<file path="src/rtl/sdi_trs_detector_pkg.sv">
// ---------------------------------------------------------------------------
// sdi_trs_detector_pkg
// Shared definitions for the SDI TRS detector:
//   - TRS preamble word values (3FF 000 000 precedes every XYZ word)
//   - detector state encoding
//   - XYZ protection-bit check helper
// ---------------------------------------------------------------------------
package sdi_trs_detector_pkg;

  localparam logic [9:0] TRS_PRE0 = 10'h3FF;
  localparam logic [9:0] TRS_PRE1 = 10'h000;

  typedef enum logic [1:0] {
    ST_SEARCH = 2'd0,
    ST_VERIFY = 2'd1,
    ST_LOCKED = 2'd2,
    ST_FAIL   = 2'd3
  } trs_state_e;

  // XYZ layout: b9=1, b8=F, b7=V, b6=H, b5..b2 = protection, b1:0 = 00.
  function automatic logic xyz_prot_ok(input logic [9:0] w);
    logic f;
    logic v;
    logic h;
    f = w[8];
    v = w[7];
    h = w[6];
    return (w[9] == 1'b1) && (w[1:0] == 2'b00) &&
           (w[5] == (v ^ h)) && (w[4] == (f ^ h)) &&
           (w[3] == (f ^ v)) && (w[2] == (f ^ v ^ h));
  endfunction

endpackage

</file>
<file path="src/rtl/sdi_trs_detector_xyz_decode.sv">
// ---------------------------------------------------------------------------
// sdi_trs_detector_xyz_decode
// Keeps a 3-deep history of valid words; the word following 3FF 000 000 is
// the XYZ word, whose protection bits are checked here. All outputs are
// registered (one cycle after the word is accepted).
// Ports:
//   clk, rst      clock, synchronous active-high reset
//   clr           restart: drops the word of this cycle, clears the history
//   data, valid   word stream and qualifier
//   vld           registered copy of valid (word was processed last cycle)
//   is_eav/is_sav valid XYZ with H=1 / H=0 (1-cycle pulses)
//   xyz_err       preamble seen but XYZ protection wrong (1-cycle pulse)
//   f, v          F and V bits of the last valid XYZ
// ---------------------------------------------------------------------------
module sdi_trs_detector_xyz_decode
  import sdi_trs_detector_pkg::*;
(
  input  logic       clk,
  input  logic       rst,
  input  logic       clr,
  input  logic [9:0] data,
  input  logic       valid,
  output logic       vld,
  output logic       is_eav,
  output logic       is_sav,
  output logic       xyz_err,
  output logic       f,
  output logic       v
);

  logic [2:0][9:0] hist_r;   // [2] oldest, [0] newest
  logic            pre_s;
  logic            ok_s;
  logic            vld_r;
  logic            eav_r;
  logic            sav_r;
  logic            err_r;
  logic            f_r;
  logic            v_r;

  assign pre_s = (hist_r[2] == TRS_PRE0) && (hist_r[1] == TRS_PRE1) &&
                 (hist_r[0] == TRS_PRE1);
  assign ok_s  = xyz_prot_ok(data);

  // History shift register and registered decode results.
  always_ff @(posedge clk) begin
    if (rst) begin
      hist_r <= '0;
      vld_r  <= 1'b0;
      eav_r  <= 1'b0;
      sav_r  <= 1'b0;
      err_r  <= 1'b0;
      f_r    <= 1'b0;
      v_r    <= 1'b0;
    end else if (clr) begin
      // F/V keep the last accepted XYZ; only the search context is dropped.
      hist_r <= '0;
      vld_r  <= 1'b0;
      eav_r  <= 1'b0;
      sav_r  <= 1'b0;
      err_r  <= 1'b0;
    end else if (valid) begin
      hist_r <= {hist_r[1:0], data};
      vld_r  <= 1'b1;
      eav_r  <= pre_s && ok_s && data[6];
      sav_r  <= pre_s && ok_s && !data[6];
      err_r  <= pre_s && !ok_s;
      if (pre_s && ok_s) begin
        f_r <= data[8];
        v_r <= data[7];
      end
    end else begin
      vld_r <= 1'b0;
      eav_r <= 1'b0;
      sav_r <= 1'b0;
      err_r <= 1'b0;
    end
  end

  assign vld     = vld_r;
  assign is_eav  = eav_r;
  assign is_sav  = sav_r;
  assign xyz_err = err_r;
  assign f       = f_r;
  assign v       = v_r;

endmodule

</file>
<file path="src/rtl/sdi_trs_detector.sv">
// ---------------------------------------------------------------------------
// sdi_trs_detector
// Finds TRS sequences in a word-aligned 10-bit SDI stream, checks EAV-to-EAV
// spacing and reports lock. n_align_o asks the aligner to slip; the aligner
// restarts the search with detector_rst_i.
// Ports:
//   sys_clk, rst     clock, synchronous active-high reset
//   data_i, valid_i  deserialised word and qualifier
//   detector_rst_i   restart request from the aligner
//   n_align_o        FAIL state (held until detector_rst_i)
//   locked_o         LOCKED state
//   eav_o, sav_o     valid EAV / SAV XYZ accepted (1-cycle pulses)
//   xyz_err_o        XYZ with bad protection after a preamble (pulse)
//   field_o          F bit of the last valid XYZ
//   vblank_o         V bit of the last valid XYZ
// The counters and FSM run on the decoder's registered outputs, so the whole
// timing chain is shifted by one word-cycle relative to data_i.
// ---------------------------------------------------------------------------
module sdi_trs_detector
  import sdi_trs_detector_pkg::*;
#(
  parameter int LINE_WORDS    = 1650,
  parameter int LOCK_LINES    = 3,
  parameter int MISS_LINES    = 2,
  parameter int TIMEOUT_WORDS = 3400
) (
  input  logic       sys_clk,
  input  logic       rst,
  input  logic [9:0] data_i,
  input  logic       valid_i,
  input  logic       detector_rst_i,
  output logic       n_align_o,
  output logic       locked_o,
  output logic       eav_o,
  output logic       sav_o,
  output logic       xyz_err_o,
  output logic       field_o,
  output logic       vblank_o
);

  localparam int CNT_W  = $clog2(TIMEOUT_WORDS + 2);
  localparam int GOOD_W = $clog2(LOCK_LINES + 1);
  localparam int MISS_W = $clog2(MISS_LINES + 1);

  logic dec_vld_s;
  logic dec_eav_s;
  logic dec_sav_s;
  logic dec_err_s;
  logic dec_f_s;
  logic dec_v_s;

  trs_state_e        state_r;
  trs_state_e        state_next_s;
  logic [CNT_W-1:0]  cnt_r;
  logic [CNT_W-1:0]  cnt_next_s;
  logic [CNT_W-1:0]  cnt_inc_s;
  logic [CNT_W-1:0]  cnt_sat_s;
  logic [GOOD_W-1:0] good_r;
  logic [GOOD_W-1:0] good_next_s;
  logic [GOOD_W-1:0] good_inc_s;
  logic [MISS_W-1:0] miss_r;
  logic [MISS_W-1:0] miss_next_s;
  logic [MISS_W-1:0] miss_inc_s;
  logic              pend_r;       // miss already charged to this line
  logic              pend_next_s;
  logic              slot_s;
  logic              n_align_s;
  logic              locked_s;

  sdi_trs_detector_xyz_decode u_decode (
    .clk     (sys_clk),
    .rst     (rst),
    .clr     (detector_rst_i),
    .data    (data_i),
    .valid   (valid_i),
    .vld     (dec_vld_s),
    .is_eav  (dec_eav_s),
    .is_sav  (dec_sav_s),
    .xyz_err (dec_err_s),
    .f       (dec_f_s),
    .v       (dec_v_s)
  );

  assign cnt_inc_s  = cnt_r + CNT_W'(1);
  assign cnt_sat_s  = (cnt_r == CNT_W'(TIMEOUT_WORDS)) ? cnt_r : cnt_inc_s;
  assign good_inc_s = good_r + GOOD_W'(1);
  assign miss_inc_s = miss_r + MISS_W'(1);
  assign slot_s     = dec_vld_s && (cnt_inc_s == CNT_W'(LINE_WORDS));

  // State and counter registers.
  always_ff @(posedge sys_clk) begin
    if (rst) begin
      state_r <= ST_SEARCH;
      cnt_r   <= '0;
      good_r  <= '0;
      miss_r  <= '0;
      pend_r  <= 1'b0;
    end else begin
      state_r <= state_next_s;
      cnt_r   <= cnt_next_s;
      good_r  <= good_next_s;
      miss_r  <= miss_next_s;
      pend_r  <= pend_next_s;
    end
  end

  // Next-state and counter update for each processed word.
  always_comb begin
    state_next_s = state_r;
    cnt_next_s   = cnt_r;
    good_next_s  = good_r;
    miss_next_s  = miss_r;
    pend_next_s  = pend_r;
    if (detector_rst_i) begin
      state_next_s = ST_SEARCH;
      cnt_next_s   = '0;
      good_next_s  = '0;
      miss_next_s  = '0;
      pend_next_s  = 1'b0;
    end else if (dec_vld_s && (state_r != ST_FAIL)) begin
      if (dec_eav_s) begin
        cnt_next_s = '0;
      end else begin
        cnt_next_s = cnt_sat_s;
      end
      case (state_r)
        ST_SEARCH: begin
          if (dec_eav_s) begin
            state_next_s = ST_VERIFY;
            good_next_s  = '0;
          end else if (cnt_next_s == CNT_W'(TIMEOUT_WORDS)) begin
            state_next_s = ST_FAIL;
          end else begin
            state_next_s = ST_SEARCH;
          end
        end
        ST_VERIFY: begin
          if (dec_eav_s && slot_s) begin
            good_next_s = good_inc_s;
            if (good_inc_s == GOOD_W'(LOCK_LINES)) begin
              state_next_s = ST_LOCKED;
              miss_next_s  = '0;
              pend_next_s  = 1'b0;
            end else begin
              state_next_s = ST_VERIFY;
            end
          end else if (dec_eav_s) begin
            // Wrong spacing: restart verification from this EAV.
            good_next_s  = '0;
            state_next_s = ST_VERIFY;
          end else if (cnt_next_s == CNT_W'(TIMEOUT_WORDS)) begin
            state_next_s = ST_FAIL;
          end else begin
            state_next_s = ST_VERIFY;
          end
        end
        ST_LOCKED: begin
          if (slot_s) begin
            // Flywheel: the line always restarts at the expected slot.
            cnt_next_s  = '0;
            pend_next_s = 1'b0;
            if (dec_eav_s) begin
              miss_next_s = '0;
            end else if (pend_r) begin
              // An early EAV already charged this line; do not count it twice.
              miss_next_s = miss_r;
            end else begin
              miss_next_s = miss_inc_s;
            end
          end else if (dec_eav_s) begin
            // Misplaced EAV does not move the line timing.
            cnt_next_s  = cnt_sat_s;
            miss_next_s = miss_inc_s;
            pend_next_s = 1'b1;
          end else begin
            miss_next_s = miss_r;
          end
          if (miss_next_s == MISS_W'(MISS_LINES)) begin
            state_next_s = ST_FAIL;
          end else begin
            state_next_s = ST_LOCKED;
          end
        end
        default: begin
          state_next_s = state_r;
        end
      endcase
    end else begin
      state_next_s = state_r;
    end
  end

  // Status outputs decoded from the state register.
  always_comb begin
    n_align_s = 1'b0;
    locked_s  = 1'b0;
    case (state_r)
      ST_LOCKED: locked_s  = 1'b1;
      ST_FAIL:   n_align_s = 1'b1;
      default: begin
        n_align_s = 1'b0;
        locked_s  = 1'b0;
      end
    endcase
  end

  assign n_align_o = n_align_s;
  assign locked_o  = locked_s;
  assign eav_o     = dec_eav_s;
  assign sav_o     = dec_sav_s;
  assign xyz_err_o = dec_err_s;
  assign field_o   = dec_f_s;
  assign vblank_o  = dec_v_s;

endmodule

</file>
<file path="config.mk">
export PLATFORM = ihp-sg13g2
export DESIGN_NAME = sdi_trs_detector
export DESIGN_NICKNAME = d
export VERILOG_FILES = /design/src/rtl/sdi_trs_detector_pkg.sv /design/src/rtl/sdi_trs_detector_xyz_decode.sv /design/src/rtl/sdi_trs_detector.sv
export SDC_FILE = /design/constraint.sdc
export NUM_CORES = 1
export LEC_CHECK = 0
export BUFFER_PORTS_ARGS = -buffer_cell sg13g2_buf_1
export CAP_MARGIN = 0
export CELL_PAD_IN_SITES_DETAIL_PLACEMENT = 0
export CELL_PAD_IN_SITES_GLOBAL_PLACEMENT = 2
export CORE_ASPECT_RATIO = 1.2
export CORE_MARGIN = 24
export CORE_UTILIZATION = 40
export CTS_CLUSTER_DIAMETER = 40
export DETAILED_ROUTE_END_ITERATION = 7
export HOLD_SLACK_MARGIN = 0.12
export PLACE_DENSITY = 0.8
export SLEW_MARGIN = 5
export SYNTH_ARGS = -nofsm -noshare
export SYNTH_HDL_FRONTEND = slang
export SYNTH_SLANG_ARGS = --single-unit
export TNS_END_PERCENT = 10
</file>
<file path="constraint.sdc">
create_clock -name sys_clk -period 1.4 [get_ports sys_clk]
set_input_delay 0 -clock sys_clk [delete_from_list [all_inputs] [get_ports sys_clk]]
set_output_delay 0 -clock sys_clk [all_outputs]
set_load 0.01 [all_outputs]
</file>
<file path="ihp-sg13g2_excerpts/config.mk">
# Some lines of ihp-sg13g2/config.mk
# The design's config.mk overrides what is set with ?=.
export DONT_USE_CELLS += \
sg13g2_lgcp_1 \
sg13g2_sighold \
sg13g2_slgcp_1 \
sg13g2_dfrbp_2
export CORE_MARGIN ?= 17.5
export PLACE_DENSITY ?= 0.65
export MIN_ROUTING_LAYER    ?= Metal2
export MAX_ROUTING_LAYER    ?= Metal5
</file>
<file path="ihp-sg13g2_excerpts/tech.lef">
# Some lines of ihp-sg13g2/lef/sg13g2_tech.lef
LAYER Metal1
  TYPE ROUTING ;
  DIRECTION HORIZONTAL ;
  PITCH 0.42 ;
  WIDTH 0.16 ;
END Metal1
LAYER Metal2
  TYPE ROUTING ;
  DIRECTION VERTICAL ;
  PITCH 0.48 ;
  WIDTH 0.20 ;
END Metal2
LAYER Metal3
  TYPE ROUTING ;
  DIRECTION HORIZONTAL ;
  PITCH 0.42 ;
  WIDTH 0.20 ;
END Metal3
LAYER Metal4
  TYPE ROUTING ;
  DIRECTION VERTICAL ;
  PITCH 0.48 ;
  WIDTH 0.20 ;
END Metal4
LAYER Metal5
  TYPE ROUTING ;
  DIRECTION HORIZONTAL ;
  PITCH 0.42 ;
  WIDTH 0.20 ;
END Metal5
# Some lines of ihp-sg13g2/lef/sg13g2_stdcell.lef
SITE CoreSite
  CLASS CORE ;
  SIZE 0.48 BY 3.78 ;
END CoreSite
</file>
<file path="ihp-sg13g2_excerpts/setRC.tcl">
# Some lines of ihp-sg13g2/setRC.tcl
# kohm/um and pF/um, for estimates until the routed wires are extracted.
set_layer_rc -layer Metal2 -resistance 2.53519E-03 -capacitance 1.69121E-04
set_layer_rc -layer Metal3 -resistance 1.54329E-03 -capacitance 1.82832E-04
set_layer_rc -layer Metal4 -resistance 6.31424E-04 -capacitance 1.66454E-04
set_layer_rc -layer Metal5 -resistance 6.84051E-04 -capacitance 8.57431E-05
set_wire_rc -signal -resistance 2.07259E-03 -capacitance 1.73072E-04
set_wire_rc -clock -resistance 2.48603E-03 -capacitance 1.44812E-04
</file>
<file path="ihp-sg13g2_excerpts/cells.lib">
/* Excerpt of the cell library that the flow read, with its values unchanged. It holds, for a
   selection of cell families, the type with the most instances after synthesis (run 1). Some cells
   of the worst setup path after synthesis (run 1) are included. Some of that path's arcs have their
   delay table, in full. Other cells, attributes and tables are omitted. */
/* ihp-sg13g2/lib/sg13g2_stdcell_typ_1p20V_25C.lib */
library (sg13g2_stdcell_typ_1p20V_25C) {
  delay_model : table_lookup;
  capacitive_load_unit (1,pf);
  leakage_power_unit : "1pW";
  time_unit : "1ns";
  voltage_unit : "1V";
  nom_temperature : 25;
  nom_voltage : 1.2;
  operating_conditions (sg13g2_stdcell_typ_1p20V_25C) {
    process : 1;
    temperature : 25;
    voltage : 1.2;
  }
  lu_table_template (TIMING_DELAY_7x7ds1) {
    variable_1 : input_net_transition;
    variable_2 : total_output_net_capacitance;
  }
  cell (sg13g2_a21oi_1) {
    area : 9.072;
    cell_leakage_power : 114.477;
    pin (Y) {
      direction : "output";
      function : "!((A1*A2)+B1)";
    }
    pin (A1) {
      direction : "input";
      capacitance : 0.00301392;
    }
    pin (A2) {
      direction : "input";
      capacitance : 0.00304949;
    }
    pin (B1) {
      direction : "input";
      capacitance : 0.00287829;
    }
  }
  cell (sg13g2_buf_1) {
    area : 7.2576;
    cell_leakage_power : 110.317;
    pin (X) {
      direction : "output";
      function : "A";
    }
    pin (A) {
      direction : "input";
      capacitance : 0.00226339;
    }
  }
  cell (sg13g2_dfrbpq_1) {
    area : 48.9888;
    cell_leakage_power : 510.516;
    pin (Q) {
      direction : "output";
      function : "IQ";
    }
    pin (CLK) {
      direction : "input";
      capacitance : 0.00276968;
    }
    pin (D) {
      direction : "input";
      capacitance : 0.00141962;
    }
    pin (RESET_B) {
      direction : "input";
      capacitance : 0.00508666;
    }
    ff (IQ,IQN) {
      clear : "RESET_B'";
      clocked_on : "CLK";
      next_state : "D";
    }
  }
  cell (sg13g2_nand2_1) {
    area : 7.2576;
    cell_leakage_power : 81.2456;
    pin (Y) {
      direction : "output";
      function : "!(A*B)";
    }
    pin (A) {
      direction : "input";
      capacitance : 0.00288593;
    }
    pin (B) {
      direction : "input";
      capacitance : 0.00297812;
    }
  }
  cell (sg13g2_nand4_1) {
    area : 10.8864;
    pin (Y) {
      direction : "output";
      function : "!(A*B*C*D)";
      timing () {
        related_pin : "D";
        timing_sense : negative_unate;
        timing_type : combinational;
        cell_fall (TIMING_DELAY_7x7ds1) {
          index_1 ("0.0186, 0.0966, 0.174, 0.3294, 0.6408, 1.263, 2.5074");
          index_2 ("0.001, 0.0234, 0.039, 0.0648, 0.108, 0.18, 0.3");
          values ( \
            "0.0829563, 0.26089, 0.383439, 0.585524, 0.924268, 1.4886, 2.429", \
            "0.108794, 0.289985, 0.412895, 0.615797, 0.954387, 1.51909, 2.45905", \
            "0.1265, 0.313436, 0.436884, 0.639755, 0.978807, 1.54337, 2.48389", \
            "0.15249, 0.354015, 0.480567, 0.684932, 1.02435, 1.58912, 2.53059", \
            "0.187634, 0.422377, 0.557601, 0.77073, 1.11463, 1.68012, 2.62139", \
            "0.228723, 0.531543, 0.685669, 0.918641, 1.28188, 1.86062, 2.80524", \
            "0.284925, 0.693449, 0.885356, 1.15815, 1.56272, 2.18255, 3.1595" \
          );
        }
      }
    }
    pin (A) {
      direction : "input";
      capacitance : 0.00287103;
    }
    pin (B) {
      direction : "input";
      capacitance : 0.00301034;
    }
    pin (C) {
      direction : "input";
      capacitance : 0.00302907;
    }
    pin (D) {
      direction : "input";
      capacitance : 0.00299934;
    }
  }
  cell (sg13g2_o21ai_1) {
    area : 9.072;
    cell_leakage_power : 126.64;
    pin (Y) {
      direction : "output";
      function : "!((A1+A2)*B1)";
      timing () {
        related_pin : "A2";
        timing_sense : negative_unate;
        timing_type : combinational;
        cell_rise (TIMING_DELAY_7x7ds1) {
          index_1 ("0.0186, 0.0966, 0.174, 0.3294, 0.6408, 1.263, 2.5074");
          index_2 ("0.001, 0.0234, 0.039, 0.0648, 0.108, 0.18, 0.3");
          values ( \
            "0.0584838, 0.216364, 0.323736, 0.501108, 0.797254, 1.29094, 2.11355", \
            "0.0878974, 0.251992, 0.359716, 0.537206, 0.834034, 1.32767, 2.1505", \
            "0.108542, 0.286795, 0.394957, 0.572486, 0.869307, 1.3633, 2.186", \
            "0.138326, 0.351492, 0.466028, 0.646014, 0.942668, 1.43697, 2.25916", \
            "0.182284, 0.454787, 0.590403, 0.787454, 1.09313, 1.58775, 2.4096", \
            "0.246029, 0.602823, 0.773941, 1.01491, 1.36082, 1.8818, 2.7062", \
            "0.341258, 0.812032, 1.03885, 1.34698, 1.78162, 2.39048, 3.28783" \
          );
        }
      }
    }
    pin (A1) {
      direction : "input";
      capacitance : 0.00337155;
    }
    pin (A2) {
      direction : "input";
      capacitance : 0.0033406;
    }
    pin (B1) {
      direction : "input";
      capacitance : 0.00320963;
    }
  }
}
</file>
Use of the excerpt's cells after synthesis (run 1)
{"cell_type": "dfrbpq_1", "count": 55, "area_um2": 2694.4}
{"cell_type": "a21oi_1", "count": 51, "area_um2": 462.7}
{"cell_type": "nand2_1", "count": 47, "area_um2": 341.1}
{"cell_type": "o21ai_1", "count": 24, "area_um2": 217.7}
{"cell_type": "buf_1", "count": 16, "area_um2": 116.1}
{"cell_type": "nand4_1", "count": 10, "area_um2": 108.9}
{"cell_type": "other types (26)", "count": 169, "area_um2": 1679.8}
{"cell_type": "total", "count": 372, "area_um2": 5620.7}

Cell delays on the worst setup path before layout (run 1)
No wires, ideal clock.
{"block": "synth_launch", "kind": "register to register", "launch_clock_arrival_ns": 0.0000}
{"cell_type": "dfrbpq_1", "arc": "CLK to Q", "edge_in_out": "rise to rise", "input_slew_ns": 0.0000, "load_pF": 0.0251, "arc_delay_ns": 0.2171, "t_out_ns": 0.2171}
{"cell_type": "nand4_1", "arc": "D to Y", "edge_in_out": "rise to fall", "input_slew_ns": 0.1098, "load_pF": 0.0168, "arc_delay_ns": 0.2400, "t_out_ns": 0.4571}
{"cell_type": "or3_1", "arc": "B to X", "edge_in_out": "fall to fall", "input_slew_ns": 0.2179, "load_pF": 0.0060, "arc_delay_ns": 0.2035, "t_out_ns": 0.6606}
{"cell_type": "a21oi_2", "arc": "A2 to Y", "edge_in_out": "fall to rise", "input_slew_ns": 0.0462, "load_pF": 0.0203, "arc_delay_ns": 0.1183, "t_out_ns": 0.7789}
{"cell_type": "a221oi_1", "arc": "B1 to Y", "edge_in_out": "rise to fall", "input_slew_ns": 0.1122, "load_pF": 0.0023, "arc_delay_ns": 0.0875, "t_out_ns": 0.8664}
{"cell_type": "or4_1", "arc": "D to X", "edge_in_out": "fall to fall", "input_slew_ns": 0.0760, "load_pF": 0.0032, "arc_delay_ns": 0.1681, "t_out_ns": 1.0345}
{"cell_type": "o21ai_1", "arc": "A2 to Y", "edge_in_out": "fall to rise", "input_slew_ns": 0.0426, "load_pF": 0.0014, "arc_delay_ns": 0.0705, "t_out_ns": 1.1050}
{"block": "synth_capture", "arrival_time_ns": 1.1050, "t_required_ns": 1.2730, "path_slack_ns": 0.1680}

==> summary.md, run 1 <==
| Metric | Value |
|---|---|
| Clock Skew | `just over 0.007 ns` |
| RSZ-0062 raised after global routing | `yes` |
| Cell at the slowest stage of the critical path | `dlygate4sd3_1` |
| Worst path most repeated cell | `buf_1` |
| Crit path largest cell delay | `around 0.39 ns` |
| Share of layout cells above drive strength 1 | `0.0404` |
| CTS H-tree lvls | `3` |
| Number of synthesized register bits | `between 50 and 60` |
| Placed Area | `6270 sq um` |
| Worst-path clk slew | `~0.050 ns` |
| Slew at the pin with the worst max-slew slack | `about 0.26 ns` |
| CP arrival | `1.43 ns` |
| Commonest cells after routing, fill and taps aside | `buf_1, dfrbpq_1, tiehi` |
| Worst hold-check path type | `input pin to flop` |
| Initial antenna violation count | `0` |
| Final net count | `510` |
| Slew headroom | `0.896` |
| Crit path cell chain | `dlygate4sd3_1 -> buf_1 -> or2_1 -> buf_1 -> buf_1 -> a21oi_1 -> dlygate4sd3_1` |
| Die height | `roughly 180 um` |
| Pin count of the biggest net entering global routing | `9` |
| Status | `finished clean` |
| Vias | `2848` |
| Clock Latency Late Sink | `0.24 ns` |
| Initial core utilization | `0.417` |
| Total grt overflow | `0` |
| Ys flop type | `dfrbpq_1` |
| Total number of yosys warnings | `1` |
| Syn_area_per_cell | `between 15 and 20 sq um` |
| Crit path depth | `7` |
| Placed wire-length estimate | `8030 um` |
| Kind of critical path | `input pin to flop` |
| Pwr/cell area | `between 400 and 500 nW/um^2` |
| Most common cell after layout, fill and taps aside | `buf_1` |
| Total clock sinks | `55` |
| Static leakage | `440 nW` |
| Max clock buf depth | `2` |
| Crit path capture type | `flop` |
| Yosys top cell by area | `dfrbpq_1` |
| Cells on worst reg2reg path | `7` |
| Router iterations before antenna repair | `4` |
| Die area | `approximately 28000 sq um` |
| Synth top area cells | `dfrbpq_1, a21oi_1, nand2_1, nand2b_1, o21ai_1` |
| IO Pins | `21` |
| Rows | `33` |
| Vias in the first global route | `about 2800` |
| # DRC | `0` |
| Req. time, crit path | `~1.5 ns` |
| Final WL | `10500 um` |
| First-pass GRT wire length | `around 17000 um` |
| Hold Path Stages | `6` |
| TritonCTS clock tree | `done` |
| Global Route Usage Sum | `0.0542` |
| Placer Congestion | `about 0.49` |
| FMAX | `762 MHz` |
| Non-Filler Cell Area, Final | `6720 sq um` |
| WL/cell | `21.2 um` |
| Delay-heaviest family, CP | `buffers and inverters` |
| Post-route ant nets | `0` |
| Final Hold Fails | `0` |
| DRT iter0 DRCs | `approximately 210` |
| Die W | `approximately 160 um` |
| ANT cells | `0` |
| Total power | `slightly below 3 mW` |
| Synthesized instance count | `~370` |
| # port buffers | `20` |
| Core area | `13500 sq um` |
| Area grow syn2layout | `19.5%` |
| CP Buf/Inv Count | `5` |
| Fillers | `between 800 and 900` |
| Seq/Total Area, Yosys | `0.479` |
| Final setup fails | `0` |
| Peak VDD IR | `approximately 11 mV` |
| CP Launch Type | `input pin` |
| Post-Syn Area | `roughly 5600 sq um` |
| Well tap count | `0` |
| Number of max-cap violations | `0` |
| DR vias/cell | `between 5 and 6` |
| Crit path max fanout | `7` |
| Final Max Slew Viols | `0` |
| Distinct cells, synth | `32` |
| CTS Buf Count | `9` |
| Root Driver | `buf_4` |
| Fin crit period | `between 1 and 1.5 ns` |
| Max-fanout violation count | `0` |
| Crit share post-route | `0.937` |
| Area fraction of the dominant cell type after synthesis | `0.479` |
## layer usage
layer / GRT usage / routed length, um
Metal2: 0.149 / 6110
Metal4: 0.00280 / 381
Metal3: 0.0737 / 4000
Metal5: 0 / 0
## synth_stat cells, types with 4 or more instances
library cell	count
dfrbpq_1	55
a21oi_1	51
nand2_1	47
nand2b_1	35
o21ai_1	24
buf_1	16
inv_1	15
nand3_1	15
nor2_1	15
nor4_1	12
nor2b_1	11
nand4_1	10
a22oi_1	9
and2_1	9
nor3_1	8
or2_1	6
nand3b_1	5
a221oi_1	4
## worst reg2reg max path, stage by stage (launching register included)
cell	delay, ns
dfrbpq_1	0.20
nor4_2	0.18
nand4_1	0.18
nor4_2	0.18
buf_1	0.12
and2_1	0.10
nand3_1	0.10
a21oi_1	0.09
## final timing paths
path	from	to	slack, ns
setup / recovery	rst	u_decode.hist_r[1]	0.09
hold / removal	data_i[2]	u_decode.is_sav	0.17
hold reg to reg	u_decode.hist_r[21]	u_decode.hist_r[21]	0.31
setup reg to reg	u_decode.hist_r[0]	u_decode.f	0.14
## cells by family (layout without fill, tap and decap cells)
kind of cell	after synthesis	count (layout)	share of synthesized area
flip-flops	55	55	0.479
multiplexers	2	2	0.00646
AO/OA/AOI/OAI	91	91	0.156
buffers and inverters	35	104	0.0504
XOR/XNOR	3	3	0.00775
other	1	55	0.00129
AND/OR/NAND/NOR	185	185	0.299
## final cells by class
type,count,area [sq um],share of cell area
flip-flops and latches,55,2690,0.401
multi-input cells,281,2660,0.396
inverters,15,81.6,0.0122
clock buffers,9,131,0.0194
tie cells,55,399,0.0594
clock inverters,1,5.44,0.000810
repair buffers,79,749,0.112
## report_power, final
| part | switching (mW) | internal (mW) |
|---|---|---|
| clock network | 0.338 | 0.240 |
| logic | 0.0931 | 0.0742 |
| registers | 0.00650 | 2.13 |
## state kept, by name, summed over array words and instances, names as in the netlist
signal,flops
u_decode.hist_r,30
cnt_r,12
good_r,2
miss_r,2
state_r,2
pend_r,1
u_decode.f,1
u_decode.is_eav,1
u_decode.is_sav,1
u_decode.v,1
u_decode.vld,1
u_decode.xyz_err,1
## metrics by stage
stage	util	TNS, ns	hold slack (ns)	worst slack [ns]	instances
floorplan	-	0	0.0527	0.168	426
global placement	0.466	0	0.172	0.0465	467
detailed placement	0.466	0	0.175	0.0359	467
CTS	0.496	0	0.150	0.0180	494
global route	0.499	-0.00974	0.197	-0.00974	495
finish	0.499	0	0.168	0.0882	495
## repair_timing
item                       CTS  global route
hold endpoints to repair    17             0
setup endpoints to repair    0             9
gates resized for setup      0             3
setup buffers                0             1
hold buffers                17             0
(Power assumes the default switching activity.)
==> run 2, diff against run 1 <==
ABC_AREA = 1   (was default)
CORE_UTILIZATION = 39   (was 40)
==> summary.md, run 2 <==
| Metric | Value |
|---|---|
| Slew at the pin with the worst max-slew slack | `0.244 ns (-0.0167 ns)` |
| Die height | `177 um (-0.48%)` |
| Share of layout cells above drive strength 1 | `0.0869 (+0.0465)` |
| Initial core utilization | `0.405 (-0.0122)` |
| Switch Pwr | `425 uW (-3.0%)` |
| Peak VDD IR | `6.97 mV (-37%)` |
| CP Launch Type | `flop` |
| Worst setup margin | `-0.242 ns (-0.330 ns)` |
| Top reg by flops | `u_decode.hist_r` |
| Crit share post-route | `1.17 (+0.236)` |
| Router iterations before antenna repair | `4 (unchanged)` |
| # port buffers | `20 (unchanged)` |
| Max-fanout violation count | `0 (unchanged)` |
| # DRC | `0 (unchanged)` |
| Rows | `33 (unchanged)` |
| Dpl ws | `-0.232 ns (-0.268 ns)` |
| DRT iter0 DRCs | `148 (-31%)` |
| Switching share of power | `0.149 (-0.00301)` |
| FMAX | `609 MHz (-20%)` |
| Post-route ant nets | `0 (unchanged)` |
| Metal4 WL | `127 um (-67%)` |
| Crit path max fanout | `4 (-3)` |
| Req. time, crit path | `1.52 ns (about the same)` |
| Number of synthesized register bits | `55 (unchanged)` |
| Clock power frac | `0.203 (+0.002)` |
| Clock Latency Late Sink | `0.24 ns (about the same)` |
| Vias | `2822 (-0.91%)` |
| Final Hold Fails | `0 (unchanged)` |
| WL/cell | `18.6 um (-12%)` |
| Yosys top cell by area | `dfrbpq_1` |
| CP arrival | `1.76 ns (+0.33 ns)` |
| Delay-heaviest family, CP | `simple AND/OR/NAND/NOR gates` |
| Vias in the first global route | `2856 (+1.7%)` |
| CTS Buf Count | `9 (unchanged)` |
| Routed length on Metal2 | `6450 um (+5.6%)` |
| Most common cell after layout, fill and taps aside | `buf_1` |
| Number of max-cap violations | `0 (unchanged)` |
| Core area | `13400 sq um (-0.89%)` |
| Worst hold-check path type | `input pin to flop` |
| Most frequent cell after synthesis | `nand2_1` |
| IO Pins | `21 (unchanged)` |
| Kind of critical path | `flop to flop` |
| Final net count | `579 (+14%)` |
| Crit path capture type | `flop` |
| Pwr/cell area | `407 nW/um^2 (-5.1%)` |
| Slew headroom | `0.903 (+0.00668)` |
| CTS H-tree lvls | `3 (unchanged)` |
| Largest registers | `u_decode.hist_r (30), cnt_r (12)` |
| Static leakage | `415 nW (-5.7%)` |
| Final WL | `10500 um (about the same)` |
| Total grt overflow | `0 (unchanged)` |
| First-pass GRT wire length | `17000 um (-0.75%)` |
| Placed wire-length estimate | `8030 um (-0.10%)` |
| Total clock sinks | `55 (unchanged)` |
| Syn_area_per_cell | `14.1 sq um (-6.5%)` |
| Ys flop type | `dfrbpq_1` |
| Pin count of the biggest net entering global routing | `9 (unchanged)` |
| Pint | `2.43 mW (-0.67%)` |
| Root Driver | `buf_4` |
| Well tap count | `0 (unchanged)` |
| Die W | `156 um (-0.45%)` |
| Synth top area cells | `dfrbpq_1, nand2_1, inv_1, o21ai_1, a21oi_1` |
| Crit path largest cell delay | `0.20 ns (-0.19 ns)` |
| Total number of yosys warnings | `1 (unchanged)` |
| Clock Skew | `0.00650 ns (-0.000559 ns)` |
| Status | `finished, violations left` |
| Post-Syn Area | `5410 sq um (-3.8%)` |
| Area grow syn2layout | `29.6%` |
| CP Buf/Inv Count | `2 (-3)` |
| Area fraction of the dominant cell type after synthesis | `0.498 (+0.0188)` |
| Fillers | `819 (-0.49%)` |
| Die area | `27500 sq um (-0.93%)` |
| RSZ-0062 raised after global routing | `yes` |
| Failing checks | `setup timing` |
| Final core utilization | `0.525 (+0.0261)` |
| Reg power frac | `0.749 (+0.008)` |
| Seq/Total Area, Yosys | `0.498 (+0.0188)` |
| Total power | `2.85 mW (-1.0%)` |
| Most common library cells after synthesis | `nand2_1, inv_1, dfrbpq_1` |
| Final Max Slew Viols | `0 (unchanged)` |
| Max clock buf depth | `2 (unchanged)` |
| Placer Congestion | `0.478 (-2.5%)` |
| Commonest cells after routing, fill and taps aside | `buf_1, nand2_1, inv_1` |
| Distinct cells, synth | `27 (-16%)` |
| Fin crit period | `1.64 ns (+0.330 ns)` |
| Initial antenna violation count | `0 (unchanged)` |
| Max reg flops | `30 (unchanged)` |
| ANT cells | `0 (unchanged)` |
| Worst-path clk slew | `0.05 ns (about the same)` |
| Global Route Usage Sum | `0.0540 (-0.000210)` |
| Synthesized instance count | `383 (+3.0%)` |
| Metal3 wire length | `3920 um (-2.0%)` |
| Crit path cell chain | `nand2_2 -> nor3_2 -> nand4_1 -> buf_2 -> nor3_2 -> buf_2 -> nand4_1 -> nand2_2 -> nand2_2 -> nor3_2 -> a21oi_2 -> nor2_2 -> a21oi_1 -> nor2_1` |
| Hold slack | `0.126 ns (-0.0421 ns)` |
| Final setup fails | `13 (+13)` |
| DR vias/cell | `5.00 (-13%)` |
| Cell at the slowest stage of the critical path | `dfrbpq_2` |
| Combinational power share | `0.047 (-0.011)` |
| TritonCTS clock tree | `done` |
run 2: power by group through the flow:
stage	clock [mW]	combinational (mW)	sequential (mW)
5_1_grt	0.673	0.153	2.13
3_5_place_dp	0	0.109	2.17
4_1_cts	0.615	0.132	2.14
6_report	0.579	0.135	2.14
3_3_place_gp	0	0.108	2.17
2_1_floorplan	0	0.0659	2.17
run 2: kinds of logic after synthesis:
kind of cell    share of synthesized area
compound gates                      0.113
simple gates                        0.284
buf+inv                            0.0765
other cells                       0.00134
xor+xnor                           0.0268
flops                               0.498
run 2: path summary, 6_finish.rpt:
kind	slack (ns)	cells past startpoint	endpoint	startpoint
max	-0.24	14	pend_r	cnt_r[0]
min	0.13	4	u_decode.hist_r[17]	rst
max reg2reg	-0.24	14	pend_r	cnt_r[0]
min reg2reg	0.29	2	u_decode.hist_r[21]	u_decode.hist_r[11]
run 2: tightest hold or removal path, stage by stage:
cell and delay (ns):
buf_1 0.06, nor2_1 0.04, nand2_1 0.14, o21ai_1 0.08
run 2: cell type report:
type	count	area [sq um]	share of cell area
clock buffers	9	131	0.0186
flip-flops and latches	55	2700	0.385
tie cells	55	399	0.0570
inverters	65	365	0.0520
multi-input cells	254	2340	0.334
clock inverters	1	5.44	0.000777
repair buffers	125	1070	0.153
run 2: per-layer routing:
| layer | vias up | track usage | share of wire |
|---|---|---|---|
| Metal5 | - | 0 | 0 |
| Metal4 | 0 | 0 | 0.012 |
| Metal3 | 28 | 0.0740 | 0.37 |
| Metal2 | 1194 | 0.151 | 0.61 |
| Metal1 | 1600 | - | - |
run 2: timing repair:
action | 4_1_cts | 5_1_grt
endpoints found under the setup margin | 13 | 49
resized for setup | 2 | 18
setup buffers | 0 | 6
pin swaps | 0 | 2
hold endpoints to repair | 20 | 0
hold buffers | 14 | 0
run 2: stage by stage:
stage	instance area, sq um	cells	setup TNS, ns
finish	7010	564	-2.43
global route	7010	564	-4.67
CTS	6900	558	-3.57
detailed placement	6530	534	-2.04
global placement	6530	534	-1.94
floorplan	5800	437	-1.56
==> run 3, diff against run 2 <==
CAP_MARGIN = 20   (was 0)
CORE_UTILIZATION = 38   (was 39)
PLACE_DENSITY = 0.78   (was 0.8)
SYNTH_HIERARCHICAL = 1   (was default)
==> summary.md, run 3 <==
| Metric | Value |
|---|---|
| Failing checks | `setup timing` |
| Total number of yosys warnings | `4 (+3)` |
| DR vias/cell | `4.98 (-0.57%)` |
| GR Layer Usage Metal2 | `0.143 (-0.00785)` |
| Well tap count | `0 (unchanged)` |
| # DRC | `0 (unchanged)` |
| Number of max-cap violations | `0 (unchanged)` |
| Hold Path Stages | `4 (unchanged)` |
| Area grow syn2layout | `27.3%` |
| CP arrival | `1.88 ns (+0.12 ns)` |
| Peak VDD IR | `3.21 mV (-54%)` |
| Final net count | `581 (+0.35%)` |
| Die height | `180 um (+1.5%)` |
| Die W | `158 um (+1.4%)` |
| Synth top area cells | `dfrbpq_1, nand2_1, o21ai_1, nor2_1, inv_1` |
| Max clock buf depth | `2 (unchanged)` |
| Max-fanout violation count | `0 (unchanged)` |
| Pin count of the biggest net entering global routing | `9 (unchanged)` |
| Global Route Usage Sum | `0.0505 (-0.00350)` |
| Area fraction of the dominant cell type after synthesis | `0.491 (-0.00676)` |
| Critical R2R Launch | `cnt_r[0]` |
| Vias | `2816 (-0.21%)` |
| Total grt overflow | `0 (unchanged)` |
| Final WL | `9820 um (-6.5%)` |
| Initial core utilization | `0.390 (-0.0152)` |
| Final setup fails | `14 (+1)` |
| First-pass GRT wire length | `16500 um (-3.0%)` |
| Most frequent cell after synthesis | `nand2_1` |
| Syn_area_per_cell | `13.7 sq um (-2.9%)` |
| CTS Buf Count | `9 (unchanged)` |
| Placer Congestion | `0.458 (-4.2%)` |
| Metal3 GRT Util | `0.0677 (-0.00629)` |
| FMAX | `565 MHz (-7.2%)` |
| Crit share post-route | `1.26 (+0.0916)` |
| Clock Latency Late Sink | `0.24 ns (about the same)` |
| Number of synthesized register bits | `55 (unchanged)` |
| Req. time, crit path | `1.51 ns (about the same)` |
| Cells on worst reg2reg path | `17 (+3)` |
| Die area | `28300 sq um (+2.9%)` |
| Slew at the pin with the worst max-slew slack | `0.354 ns (+0.110 ns)` |
| Final Hold Fails | `0 (unchanged)` |
| Router iterations before antenna repair | `4 (unchanged)` |
| Total clock sinks | `55 (unchanged)` |
| Dpl ws | `-0.401 ns (-0.169 ns)` |
| Core area | `14100 sq um (+5.3%)` |
| # port buffers | `20 (unchanged)` |
| Max reg flops | `30 (unchanged)` |
| Min-delay src | `valid_i` |
| Worst hold-check path type | `input pin to flop` |
| Final Max Slew Viols | `0 (unchanged)` |
| R2R setup slack | `-0.37 ns (-0.13 ns)` |
| Share of layout cells above drive strength 1 | `0.102 (+0.0156)` |
| Pwr/cell area | `409 nW/um^2 (+0.37%)` |
| CP Launch Type | `flop` |
| DRT iter0 DRCs | `95 (-36%)` |
| Most common cell after layout, fill and taps aside | `nand2_1` |
| RSZ-0062 raised after global routing | `yes` |
| Hold Path Sink | `u_decode/vld` |
| Status | `finished, violations left` |
| Slew headroom | `0.859 (-0.0437)` |
| Post-route ant nets | `0 (unchanged)` |
| Commonest cells after routing, fill and taps aside | `nand2_1, buf_1, tiehi` |
| Final core utilization | `0.496 (-0.0285)` |
| Static leakage | `458 nW (+10%)` |
| TNS Setup | `-3.44 ns (-1.01 ns)` |
| Ys flop type | `dfrbpq_1` |
| Crit path capture type | `flop` |
| Rows | `34 (+3.0%)` |
| Worst reg2reg endpoint | `state_r[0]` |
| Synthesized instance count | `400 (+4.4%)` |
| Most common library cells after synthesis | `nand2_1, dfrbpq_1, inv_1` |
| Kind of critical path | `flop to flop` |
| GR Metal4 Demand/Resource | `0 (unchanged)` |
| Top reg by flops | `u_decode/hist_r` |
| Vias in the first global route | `2824 (-1.1%)` |
| IO Pins | `21 (unchanged)` |
| Fin crit period | `1.77 ns (+0.128 ns)` |
| Worst-path clk slew | `0.05 ns (about the same)` |
| Initial antenna violation count | `0 (unchanged)` |
| Largest registers | `u_decode/hist_r (30), cnt_r (12)` |
| Worst setup margin | `-0.370 ns (-0.128 ns)` |
| Placed wire-length estimate | `7610 um (-5.2%)` |
| Hold slack | `0.140 ns (+0.0135 ns)` |
| Seq/Total Area, Yosys | `0.491 (-0.00676)` |
| Crit path max fanout | `5 (+1)` |
| Clock Skew | `0.00773 ns (+0.00123 ns)` |
| Grt peak-use layer | `Metal2` |
| TritonCTS clock tree | `done` |
| Distinct cells, synth | `23 (-15%)` |
| CTS H-tree lvls | `3 (unchanged)` |
| ANT cells | `0 (unchanged)` |
| WL/cell | `17.3 um (-6.8%)` |
| Root Driver | `buf_4` |
| Yosys top cell by area | `dfrbpq_1` |
| Post-Syn Area | `5480 sq um (+1.4%)` |
==> run 3: repair_timing <==
| action | CTS | global route |
|---|---|---|
| gates cloned | 0 | 0 |
| gates resized for setup | 8 | 16 |
| endpoints found under the hold margin | 21 | 0 |
| hold buffers | 14 | 0 |
| setup endpoints to repair | 14 | 15 |
| setup buffers | 3 | 5 |
| pin swaps | 5 | 12 |
==> run 3: metal layers <==
layer,up-vias,wire [um],share of wire
Metal5,-,0,0
Metal4,0,207,0.021
Metal3,42,3600,0.37
Metal2,1188,6010,0.61
Metal1,1586,-,-
==> run 3: cell families (layout without fill, tap and decap cells) <==
group / count (synthesis) / in the layout / synth area share
flip-flops: 55 / 55 / 0.491
other: 2 / 55 / 0.00265
buffers and inverters: 68 / 181 / 0.0728
AO/OA/AOI/OAI: 62 / 62 / 0.103
XOR/XNOR: 11 / 11 / 0.0291
AND/OR/NAND/NOR: 202 / 202 / 0.301
==> run 3: layout make-up <==
type / instances / area (sq um)
repair buffers: 112 / 971
tie cells: 55 / 399
clock buffers: 9 / 131
multi-input cells: 275 / 2440
flip-flops and latches: 55 / 2700
fillers: 893 / 7090
clock inverters: 1 / 5.44
inverters: 59 / 336
==> run 3: worst max-delay path: stages (launching register included) <==
cell and delay [ns]:
dfrbpq_2 0.20, nand2_2 0.06, nor3_2 0.11, nand4_1 0.15, buf_2 0.12, nor3_2 0.16, nand3_1 0.14, buf_1 0.11
nand2_1 0.04, nand2_2 0.06, buf_1 0.09, nand3_1 0.06, nand2_1 0.05, nand2_1 0.06, nand3_1 0.08, nand2_1 0.05
nand2_1 0.05, a21oi_1 0.07
==> run 3: how the worst max path moves through the flow <==
stage | start | end | slack, ns | cells past startpoint
2_1_floorplan | cnt_r[0] | pend_r | -0.21 | 13
3_3_place_gp | cnt_r[2] | pend_r | -0.37 | 16
3_5_place_dp | cnt_r[2] | miss_r[1] | -0.40 | 16
4_1_cts | cnt_r[1] | pend_r | -0.35 | 14
5_1_grt | cnt_r[0] | pend_r | -0.54 | 14
6_report | cnt_r[0] | state_r[0] | -0.37 | 17
==> run 3: report_power, final <==
part	switching (mW)	internal (mW)
sequential	0.00634	2.13
clock	0.341	0.240
combinational	0.0797	0.0525
total	0.427	2.42
==> run 3: metrics by stage <==
step | instance area, sq um | power, mW | instances
2_1_floorplan | 5870 | 2.24 | 453
3_3_place_gp | 6480 | 2.28 | 534
3_5_place_dp | 6480 | 2.28 | 534
4_1_cts | 6890 | 2.89 | 561
5_1_grt | 6980 | 2.95 | 566
6_report | 6980 | 2.85 | 566
